### config.mk
export PLATFORM = asap7
export DESIGN_NAME = spm_drv
export DESIGN_NICKNAME = d
export VERILOG_FILES = /design/src/rtl/spm_drv.sv
export SDC_FILE = /design/constraint.sdc
export NUM_CORES = 1
export LEC_CHECK = 0
export ABC_AREA = 1
export CORE_MARGIN = 1
export CORE_UTILIZATION = 65
export CORNER = BC
export CTS_BUF_LIST = BUFx4_ASAP7_75t_R
export DETAILED_ROUTE_END_ITERATION = 10
export DONT_BUFFER_PORTS = 1
export GPL_TIMING_DRIVEN = 1
export HOLD_SLACK_MARGIN = 10.0
export PLACE_DENSITY = 0.93
export SLEW_MARGIN = 10
export SYNTH_ARGS = -nofsm -noshare
export SYNTH_HDL_FRONTEND = slang
export SYNTH_SLANG_ARGS = --single-unit
export TNS_END_PERCENT = 100
### constraint.sdc
# times in ps, capacitances in fF
create_clock -name clk -period 730 [get_ports clk]
set_input_delay 219 -clock clk [delete_from_list [all_inputs] [get_ports clk]]
set_output_delay 219 -clock clk [all_outputs]
set_load 0.5 [all_outputs]
### src/rtl/spm_drv.sv
// rtl/spm_drv.sv - operand/result driver for a bit-serial serial/parallel multiplier core
module spm_drv #(
    parameter int bits = 32
) (
    input  logic              clk,
    input  logic              rst,
    input  logic              in_valid,
    output logic              in_ready,
    input  logic [bits-1:0]   in_x,
    input  logic [bits-1:0]   in_a,
    output logic              mul_x,
    output logic [bits-1:0]   mul_a,
    input  logic              mul_y,
    output logic              out_valid,
    input  logic              out_ready,
    output logic [2*bits-1:0] out_p,
    output logic              busy
);

    localparam int PW = 2 * bits;
    localparam int CW = $clog2(PW + 1);

    typedef enum logic [1:0] {
        IDLE = 2'd0,
        RUN  = 2'd1,
        DONE = 2'd2
    } state_t;

    state_t          state;
    logic [PW-1:0]   sreg;
    logic [PW-1:0]   preg;
    logic [CW-1:0]   cnt;
    logic [bits-1:0] a_reg;

    // Step c of a run presents x bit c; the upper half of sreg is zero, so
    // steps bits..2*bits feed zeros and flush the core back to all-zero.
    assign mul_x = (state == RUN) & sreg[0];
    assign mul_a = a_reg;
    assign out_p = preg;

    // Control FSM with registered handshake flags, operand and product shifting.
    always_ff @(posedge clk or posedge rst) begin
        if (rst) begin
            state     <= IDLE;
            sreg      <= '0;
            preg      <= '0;
            cnt       <= '0;
            a_reg     <= '0;
            in_ready  <= 1'b1;
            out_valid <= 1'b0;
            busy      <= 1'b0;
        end else begin
            case (state)
                IDLE: begin
                    if (in_valid) begin
                        sreg     <= {{bits{1'b0}}, in_x};
                        a_reg    <= in_a;
                        cnt      <= '0;
                        preg     <= '0;
                        state    <= RUN;
                        in_ready <= 1'b0;
                        busy     <= 1'b1;
                    end
                end
                RUN: begin
                    sreg <= sreg >> 1;
                    cnt  <= cnt + 1'b1;
                    // The core answers one cycle late, so product bit c-1
                    // arrives during step c; step 0 carries no product bit.
                    if (cnt != '0) begin
                        preg <= {mul_y, preg[PW-1:1]};
                    end
                    if (cnt == CW'(PW)) begin
                        state     <= DONE;
                        out_valid <= 1'b1;
                    end
                end
                DONE: begin
                    if (out_ready) begin
                        state     <= IDLE;
                        out_valid <= 1'b0;
                        busy      <= 1'b0;
                        in_ready  <= 1'b1;
                    end
                end
                default: begin
                    state     <= IDLE;
                    in_ready  <= 1'b1;
                    out_valid <= 1'b0;
                    busy      <= 1'b0;
                end
            endcase
        end
    end

endmodule

Yosys cells after proc, flatten, opt, wreduce, memory -nomap -nowiden:

Index checks and enable logic that the tools add are counted.

* flip-flop bits (word level): 172
* input bits: 69
* output and inout port bits: 100
* logic and storage cells: 47

* $add $sub $neg: 1
* equal/unequal tests: 7
* multiplexer cells: 19
* bitwise gates (word level): 3
* reductions and logical operators: 9

Operators with widths (number)
* $pmux 64 s2: 2
* $mux 64: 3
* $pmux 7 s2: 1
* $reduce_and 3->1: 4
* $pmux 1 s3: 3
* $add 7x1->7 const B: 1
* $eq 7x7->1 const B: 1
* $mux 7: 1
* $reduce_bool 7->1: 1
* $mux 2: 3
* $pmux 2 s3: 1
* $mux 1: 5
* $ne 2x1->1 const B: 2
* $ne 2x2->1 const B: 2
* $reduce_and 2->1: 2
* $eq 2x1->1 const B: 1
* $eq 2x2->1 const B: 1
* $logic_not 2->1: 1
* $not 1->1: 2
* $reduce_bool 2->1: 1
* $and 1x1->1: 1

Depth between registers and ports, before layout:

Gate-level depths: netlist of run 1.

* word-level depth: 3
* gate-level depth with buffers: 8
* depth with buffers taken out: 6

Worst setup path before layout of run 1:

OpenSTA, ideal clock, no wires.

* path kind: reg-to-output
* start point: reg state[0]
* end point: out mul_x
* data arrival time: 135.6 ps
* required time: 511.0 ps
* slack: 375.4 ps
* cell stages (with the launch flop): 6
* path buffers: 2
* cells stage by stage: DFFASRHQNx1 > INVx2 > NAND2x2 > BUFx3 > BUFx2 > NOR2x1

* longest elaborated chain between the ends: 2

RTL lines
* start: declaration: line 29 `state_t state;`
* start signal: assignment: line 44 `state <= IDLE;`
* start signal: assignment: line 60 `state <= RUN;`
* start signal: assignment: line 74 `state <= DONE;`
* $eq 2x1->1: line 37 `assign mul_x = (state == RUN) & sreg[0];`
* $and 1x1->1: line 37
* end: declaration: line 11 `output logic mul_x,`

Every way passes these cells.

Final worst setup path of run 1:

* start point: reg state[1]
* end point: out mul_x

The elaborated chain is that of the path after synthesis.

==> results.md, run 1 <==
- Vias in the first global route: 6017
- Slowest stage delay, CP: roughly 64 ps
- Fin nets: slightly above 900
- Crit-path cells: NAND2x2 > NOR2x1
- Worst slew pin tran: 229 ps
- Netlist cell types: 19
- Hold path startpoint: out_p[0]$_DFFE_PP0P_
- Outcome: completed
- Path type of the worst setup path: reg -> out
- M3 WL: between 800 and 900 µm
- DRT Pass-1 Iters: 4
- Setup-failing EPs final: 0
- Initial Util: 0.666
- Final hold slack: about 40 ps
- M2 WL: 599 µm
- Initial DRC count: between 150 and 200
- Top-count cell post-synth: NOR2x1
- Leakage: between 50 and 60 nW
- Number of diodes: 0
- Setup_tns: 0 ps
- Die height: roughly 15 µm
- Asr flop ratio synth: 1.00
- XOR/XNOR Fraction of Synth Area: 0
- Via-to-Cell Ratio: 6.95
- Tmin final: 443 ps
- CTS tree: built
- Final Util: 0.727
- Detailed-route DRC error count: 0
- Worst Path Max Fanout: 36
- CP top delay family: simple AND/OR/NAND/NOR gates
- M4 routed WL: 216 µm
- Synth top area cells: DFFASRHQNx1 (51%), OAI21x1 (15%), NOR2x1 (14%), AO21x1 (8.1%), INVx1 (4.7%)
- Largest family of logic cells by synthesized area: compound AO/OA/AOI/OAI gates
- Via count: 6635
- Overflow left after global routing: 0
- Core area: 156 µm²
- Reg2reg end: out_p[10]$_DFFE_PP0P_
- Hold crit path type: reg -> reg
- Peak VDD IR: 1.56 mV
- Synth Register Bits: 140
- WHS Path Cells: 1
- Die span in x: 14.7 µm
- Slowest-stage cell, CP: NAND2x2
- GRT Total Usage: 0.104
- Skew final: 3.85 ps
- Final WL: 1830 µm
- CP startpoint kind: flop
- Die area: 215 µm²
- Port bufs: 0
- Reg2Reg Depth: 7
- Most used flip-flop cell after synthesis: DFFASRHQNx1
- Arrival time worst endpoint: between 200 and 250 ps
- Unrepaired setup endpoints after global routing: false
- Compound-Gate Fraction of Synth Area: 0.245
- Worst EP required: between 500 and 600 ps
- Clock buffer count from CTS: 17
- Clock sinks: 140
- Remaining antenna violation count: 0
- Synth warn: 1
- # rows: 46
- Simple-gate area share of the yosys netlist: 0.157
- Synth Cell Area: 104 µm²
- Yosys top cell by area: DFFASRHQNx1
- Final Max Slew Viols: 0
- Final HPWL DP: 1250 µm
- Wire per inst: 1.92 µm
- Period utilization: 0.606
- First-pass GRT wire length: ~2900 µm
- Tot Pwr: 424 µW
- Buf+Inv Stages, Crit Path: 0
- Fmax: 2.26 GHz
- Clock-pin transition on the worst setup and hold timing paths: 17 ps
- Yosys top cell area share: 0.510
- Synth Instances: 733
- Pwr dens: 3730 nW/µm²
- Worst skew pair latency: 55 ps
- Share of cells above drive strength 1: 0.0638
- CTS resizes: 0
- Postcts setup bufs: 0
- Hold Buf Count CTS: 0
- Adder-cell share of the synthesized area: 0
- Area grow syn2layout: 9.19%
- Final Hold Vio Count: 0
- Crit. End Element: output port
- CTS HTree Levels: 4
- R2R Setup Slk: 399 ps
- CTS max path bufs: 2
- GPL Wtd Cong: 0.561
- Worst r2r src: state[1]$_DFFE_PP0P_
- Max cap viols: 0
- Pin count of the biggest net entering global routing: roughly 140
- Post-synth top cells: NOR2x1 (166), DFFASRHQNx1 (140), OAI21x1 (132), INVx1 (111), AO21x1 (96)
- Syn avg cell area: ~0.14 µm²
- Max transition margin: 0.285
- Hold path endpoint: out_p[0]$_DFFE_PP0P_
- Register area share after synthesis: 0.510
- # IOs: 169
- CTS root buffer: BUFx4
## state kept, by name (all words and copies together), names as in the netlist
name       count
state          2
cnt            7
sreg          32
mul_a         32
out_valid      1
in_ready       1
busy           1
out_p         64
## area by class of cell
cell class	count	area (µm²)
tap	92	2.68
clock buffer	19	1.94
timing repair buffer	9	1.84
tie	140	6.12
sequential	140	53.1
fill	740	42.6
inverter	114	5.06
multi-input combinational	427	42.0
clock inverter	13	0.948
## stage by stage
stage | cell area, µm² | std cells | worst slack (ps)
detailed placement | 109 | 918 | 230
floorplan | 110 | 872 | 147
global route | 114 | 954 | 278
finish | 114 | 954 | 287
global placement | 109 | 918 | 238
CTS | 112 | 950 | 282
## logic make-up after synthesis
logic type | count (synthesis)
compound gates | 243
buf+inv | 165
other cells | 1
simple gates | 184
flops | 140
## where the power goes
group	switching (mW)	total (mW)	internal, mW
logic	0.0216	0.0299	0.00820
clock network	0.107	0.177	0.0701
registers	0.00708	0.217	0.209
## worst reg2reg max path, delay by kind of cell (launching register included)
kind	cells	stage delay [ps]
compound gates	2	35
flops	1	62
buf+inv	3	122
simple gates	2	98
## routing by layer
layer,GRT usage,share of wire
M5,0.0479,0.068
M4,0.0411,0.12
M3,0.196,0.49
M6,0,0
M2,0.234,0.33
M7,0,0
## worst max path at each step
stage | start | end | slack, ps | cells after the start
after CTS | in_valid | out_p[19]$_DFFE_PP0P_ | 282 | 4
after detailed placement | in_valid | out_p[17]$_DFFE_PP0P_ | 230 | 4
after global placement | in_valid | out_p[21]$_DFFE_PP0P_ | 238 | 4
after floorplan | rst | in_ready$_DFFE_PP1P_ | 147 | 1
after global routing | state[1]$_DFFE_PP0P_ | mul_x | 278 | 2
final | state[1]$_DFFE_PP0P_ | mul_x | 287 | 2
## layout by cell type (no fill, tap or decap), types with 7 or more instances in the layout
cell type    synthesis  layout
TIEHIx1              1     140
INVx2                3       7
AO21x1              96      96
DFFASRHQNx1        140     140
INVx1              111     110
OAI21x1            132     132
NAND2x1             10      10
BUFx4                0      19
NOR2x1             166     166
Power figures use the tool's default switching activity.
==> inputs of run 2 (changes only) <==
==> constraint.sdc (replaced) <==
# times in ps, capacitances in fF
create_clock -name clk -period 455 [get_ports clk]
set_input_delay 136.5 -clock clk [delete_from_list [all_inputs] [get_ports clk]]
set_output_delay 136.5 -clock clk [all_outputs]
set_load 0.5 [all_outputs]
==> results.md, run 2 (synthesis gave the netlist of run 1 again) <==
- Remaining antenna violation count: 0 (unchanged)
- Worst skew pair latency: 54 ps (about the same)
- Share of cells above drive strength 1: 0.0660 (+0.00217)
- Final Hold Vio Count: 0 (unchanged)
- Final WL: 1850 µm (+0.87%)
- GPL Wtd Cong: 0.564 (+0.45%)
- Final hold slack: 39.9 ps (+0.404 ps)
- Crit-path cells: NAND2x2 > NOR2x1
- Fmax: 2.86 GHz
- Peak VDD IR: 2.46 mV (+58%)
- Detailed-route DRC error count: 0 (unchanged)
- Pwr dens: 6000 nW/µm² (+61%)
- Die span in x: 14.7 µm (unchanged)
- Core area: 156 µm² (unchanged)
- CTS max path bufs: 2 (unchanged)
- Tmin final: 350 ps
- Max cap viols: 0 (unchanged)
- Unrepaired setup endpoints after global routing: false
- Initial DRC count: 202 (+16%)
- CTS resizes: 0 (unchanged)
- Clock sinks: 140 (unchanged)
- CTS HTree Levels: 4 (unchanged)
- Tot Pwr: 681 µW (+61%)
- Final Max Slew Viols: 0 (unchanged)
- Via-to-Cell Ratio: 6.91 (-0.68%)
- Slowest stage delay, CP: 70 ps (+6 ps)
- Arrival time worst endpoint: 214 ps (-10 ps)
- DRT Pass-1 Iters: 4 (unchanged)
- Outcome: completed
- Worst EP required: 319 ps (-193 ps)
- Clock buffer count from CTS: 17 (unchanged)
- # rows: 46 (unchanged)
- Setup-failing EPs final: 0 (unchanged)
- Fin nets: 920 (+0.22%)
- Most frequent cells in the layout: NOR2x1 (166), DFFASRHQNx1 (140), TIEHIx1 (140)
- Vias in the first global route: 6068 (+0.85%)
- R2R Setup Slk: 160 ps (-239 ps)
- # IOs: 169 (unchanged)
- Final HPWL DP: 1330 µm (+6.5%)
- Wire per inst: 1.93 µm (+0.66%)
- Pin count of the biggest net entering global routing: 65 (-54%)
- Most common cell after layout, fill and taps aside: NOR2x1
- Port bufs: 0 (unchanged)
- Clock-pin transition on the worst setup and hold timing paths: 18 ps (about the same)
- Number of diodes: 0 (unchanged)
- Overflow left after global routing: 0 (unchanged)
- Die area: 215 µm² (unchanged)
- Period utilization: 0.770
- Path type of the worst setup path: reg -> out
- Via count: 6604 (-0.47%)
- Setup_tns: 0 ps (unchanged)
- Worst slew pin tran: 170 ps (-58.7 ps)
- Crit. End Element: output port
- Slowest-stage cell, CP: NAND2x2
- First-pass GRT wire length: 2970 µm (+2.0%)
- CTS tree: built
- Initial Util: 0.666 (unchanged)
- CP startpoint kind: flop
- Area grow syn2layout: 9.03%
- Hold Buf Count CTS: 0 (unchanged)
- Hold crit path type: reg -> reg
- Largest register FFs: 64 (unchanged)
- Max transition margin: 0.469 (+0.183)
- Die height: 14.7 µm (unchanged)
- CP top delay family: simple AND/OR/NAND/NOR gates
- Postcts setup bufs: 0 (unchanged)
- Skew final: 3.79 ps (-0.0543 ps)
- Buf+Inv Stages, Crit Path: 0 (unchanged)
- GRT Total Usage: 0.107 (+0.00259)
- Worst Path Max Fanout: 34 (-5.6%)
- CTS root buffer: BUFx4
- Leakage: 51.9 nW (-1.2%)
## run 2: cell count changes in the layout (fill, tap and decap cells not counted)
cell / before / now
BUFx16f: 4 / 0
CKINVDCx5p33: 0 / 1
BUFx4: 19 / 17
BUFx12f: 0 / 1
BUFx6f: 2 / 5
INVx5: 0 / 3
INVx4: 4 / 2
BUFx3: 3 / 5
## run 2: path summary, 6_finish.rpt
check,endpoint,depth (start not counted),start
max,mul_x,2,state[1]$_DFFE_PP0P_
min,out_p[0]$_DFFE_PP0P_,1,out_p[0]$_DFFE_PP0P_
max reg2reg,sreg[5]$_DFFE_PP0P_,5,state[1]$_DFFE_PP0P_
min reg2reg,out_p[0]$_DFFE_PP0P_,1,out_p[0]$_DFFE_PP0P_
max in group asynchronous,mul_a[28]$_DFFE_PP0P_,2,rst
min in group asynchronous,out_valid$_DFFE_PP0P_,1,rst
## run 2: cell type report
class | instances | area [µm²]
timing repair buffer | 11 | 1.43
tap | 92 | 2.68
clock buffer | 17 | 1.74
inverter | 114 | 5.06
tie | 140 | 6.12
fill | 721 | 42.8
sequential | 140 | 53.1
clock inverter | 15 | 1.40
multi-input combinational | 427 | 42.0
## run 2: power breakdown
| part | internal (mW) | switching (mW) |
|---|---|---|
| clock | 0.107 | 0.180 |
| combinational | 0.0124 | 0.0348 |
| sequential | 0.336 | 0.0111 |
## run 2: metal layers
layer / wire, µm / GRT usage
M3: 900 / 0.205
M6: 0 / 0
M2: 605 / 0.240
M5: 119 / 0.0460
M7: 0 / 0
M4: 219 / 0.0387
## run 2: through the flow
stage / setup slack (ps) / instances / area (µm²) / utilization
final: 105 / 956 / 114 / 0.726
after global routing: 94.1 / 956 / 114 / 0.726
after CTS: 102 / 956 / 114 / 0.726
after detailed placement: 136 / 924 / 110 / 0.706
after global placement: 139 / 923 / 110 / 0.705
after floorplan: 134 / 872 / 110 / -
==> inputs of run 3 (changes only) <==
==> constraint.sdc (replaced) <==
# times in ps, capacitances in fF
create_clock -name clk -period 350 [get_ports clk]
set_input_delay 105 -clock clk [delete_from_list [all_inputs] [get_ports clk]]
set_output_delay 105 -clock clk [all_outputs]
set_load 0.5 [all_outputs]
==> results.md, run 3 (synthesis gave the netlist of run 1 again) <==
- CTS HTree Levels: 4 (unchanged)
- Final WL: 1860 µm (+0.70%)
- # IOs: 169 (unchanged)
- Via-to-Cell Ratio: 6.87 (-0.59%)
- # rows: 46 (unchanged)
- Core area: 156 µm² (unchanged)
- Fmax: 3.80 GHz
- GRT Total Usage: 0.106 (-0.000578)
- Arrival time worst endpoint: 158 ps (-55 ps)
- CTS max path bufs: 2 (unchanged)
- CP top delay family: flip-flops
- Overflow left after global routing: 0 (unchanged)
- Die span in x: 14.7 µm (unchanged)
- Slowest-stage cell, CP: DFFASRHQNx1
- Detailed-route DRC error count: 0 (unchanged)
- Die area: 215 µm² (unchanged)
- First-pass GRT wire length: 2970 µm (+0.24%)
- Via count: 6565 (-0.59%)
- Clock buffer count from CTS: 17 (unchanged)
- Final Max Slew Viols: 0 (unchanged)
- Final HPWL DP: 1330 µm (about the same)
- Vias in the first global route: 6268 (+3.3%)
- Wire per inst: 1.94 µm (+0.70%)
- Hold Buf Count CTS: 0 (unchanged)
- CP startpoint kind: flop
- Skew final: 4.23 ps (+0.437 ps)
- Final Hold Vio Count: 0 (unchanged)
- Path type of the worst setup path: reg -> out
- Die height: 14.7 µm (unchanged)
- Slowest stage delay, CP: 62 ps (-8 ps)
- Hold path startpoint: out_p[0]$_DFFE_PP0P_
- CTS resizes: 0 (unchanged)
- Tot Pwr: 871 µW (+28%)
- DRT Pass-1 Iters: 4 (unchanged)
- Fin nets: 922 (+0.22%)
- Hold crit path type: reg -> reg
- Worst slew pin tran: 187 ps (+17.4 ps)
- Setup_tns: 0 ps (unchanged)
- Remaining antenna violation count: 0 (unchanged)
- CTS tree: built
- Port bufs: 0 (unchanged)
- Worst EP required: 245 ps (-74 ps)
- Clock sinks: 140 (unchanged)
- CTS root buffer: BUFx4
- Final hold slack: 38.7 ps (-1.23 ps)
- Final Util: 0.724 (-0.00205)
- Buf+Inv Stages, Crit Path: 0 (unchanged)
- M4 routed WL: 223 µm (+1.8%)
- Crit-path cells: NAND2x2 > NOR2x1
- Most frequent cells in the layout: NOR2x1 (166), DFFASRHQNx1 (140), TIEHIx1 (140)
- Initial Util: 0.666 (unchanged)
- Worst Path Max Fanout: 6 (-82%)
- Worst skew pair latency: 55 ps (about the same)
- Pwr dens: 7700 nW/µm² (+28%)
- Worst r2r src: state[1]$_DFFE_PP0P_
- Tmin final: 263 ps
- Postcts setup bufs: 0 (unchanged)
- Clock-pin transition on the worst setup and hold timing paths: 18 ps (about the same)
- Non-Filler Instances: 956 (unchanged)
- Post-Place Cells: 926 (+0.22%)
- Crit. End Element: output port
- Number of diodes: 0 (unchanged)
- Leakage: 51.6 nW (-0.62%)
- Outcome: completed
- Worst setup startpoint: state[1]$_DFFE_PP0P_
- Unrepaired setup endpoints after global routing: false
- Max transition margin: 0.414 (-0.0543)
- Area grow syn2layout: 8.73%
- M2 WL: 606 µm (+0.17%)
- Largest register FFs: 64 (unchanged)
- Pin count of the biggest net entering global routing: 79 (+22%)
- Share of cells above drive strength 1: 0.0660 (unchanged)
- Most common cell after layout, fill and taps aside: NOR2x1
- Peak VDD IR: 3.27 mV (+33%)
- Setup-failing EPs final: 0 (unchanged)
- Period utilization: 0.753
- Max cap viols: 0 (unchanged)
- Initial DRC count: 313 (+55%)
- M3 WL: 915 µm (+1.7%)
- GPL Wtd Cong: 0.568 (+0.83%)
==> run 3: cell type report <==
| type | instances | area (µm²) |
|---|---|---|
| sequential | 140 | 53.1 |
| fill | 763 | 43.1 |
| multi-input combinational | 427 | 42.0 |
| tie | 140 | 6.12 |
| inverter | 114 | 5.06 |
| tap | 92 | 2.68 |
| clock buffer | 17 | 1.74 |
| timing repair buffer | 13 | 1.55 |
| clock inverter | 13 | 0.962 |
==> run 3: metrics by stage <==
| step | cell area (µm²) | worst slack, ps |
|---|---|---|
| 6_report | 113 | 86.6 |
| 3_5_place_dp | 110 | 104 |
| 3_3_place_gp | 110 | 106 |
| 2_1_floorplan | 110 | 60.3 |
| 4_1_cts | 113 | 84.2 |
| 5_1_grt | 113 | 77.9 |
==> run 3: path summary, 6_finish.rpt <==
check,end,slack [ps],cells after the start
worst max-delay path,mul_x,87,2
worst min-delay path,out_p[0]$_DFFE_PP0P_,39,1
worst max register to register,sreg[5]$_DFFE_PP0P_,113,5
worst min register to register,out_p[0]$_DFFE_PP0P_,39,1
max in group asynchronous,out_p[3]$_DFFE_PP0P_,199,2
min in group asynchronous,mul_a[29]$_DFFE_PP0P_,65,1
==> run 3: report_power, final <==
| group | internal (mW) | switching [mW] | leakage, nW |
|---|---|---|---|
| clock | 0.133 | 0.224 | 1.95 |
| sequential | 0.437 | 0.0146 | 16.0 |
| combinational | 0.0168 | 0.0452 | 33.6 |
==> run 3: per-layer routing <==
layer  vias to the layer above  global-route usage  part of all wire
M7                           -                   0                 0
M6                           0                   0                 0
M5                           0              0.0413             0.060
M4                         112              0.0467              0.12
M3                         438               0.208              0.49
M2                        3622               0.229              0.33
M1                        2393                   -                 -
==> run 3: worst reg2reg max path: stages (launching register included) <==
cell         delay (ps)
DFFASRHQNx1          62
NAND2x2              28
BUFx3                52
NOR2x1               55
AO21x1               20
AO21x1               16
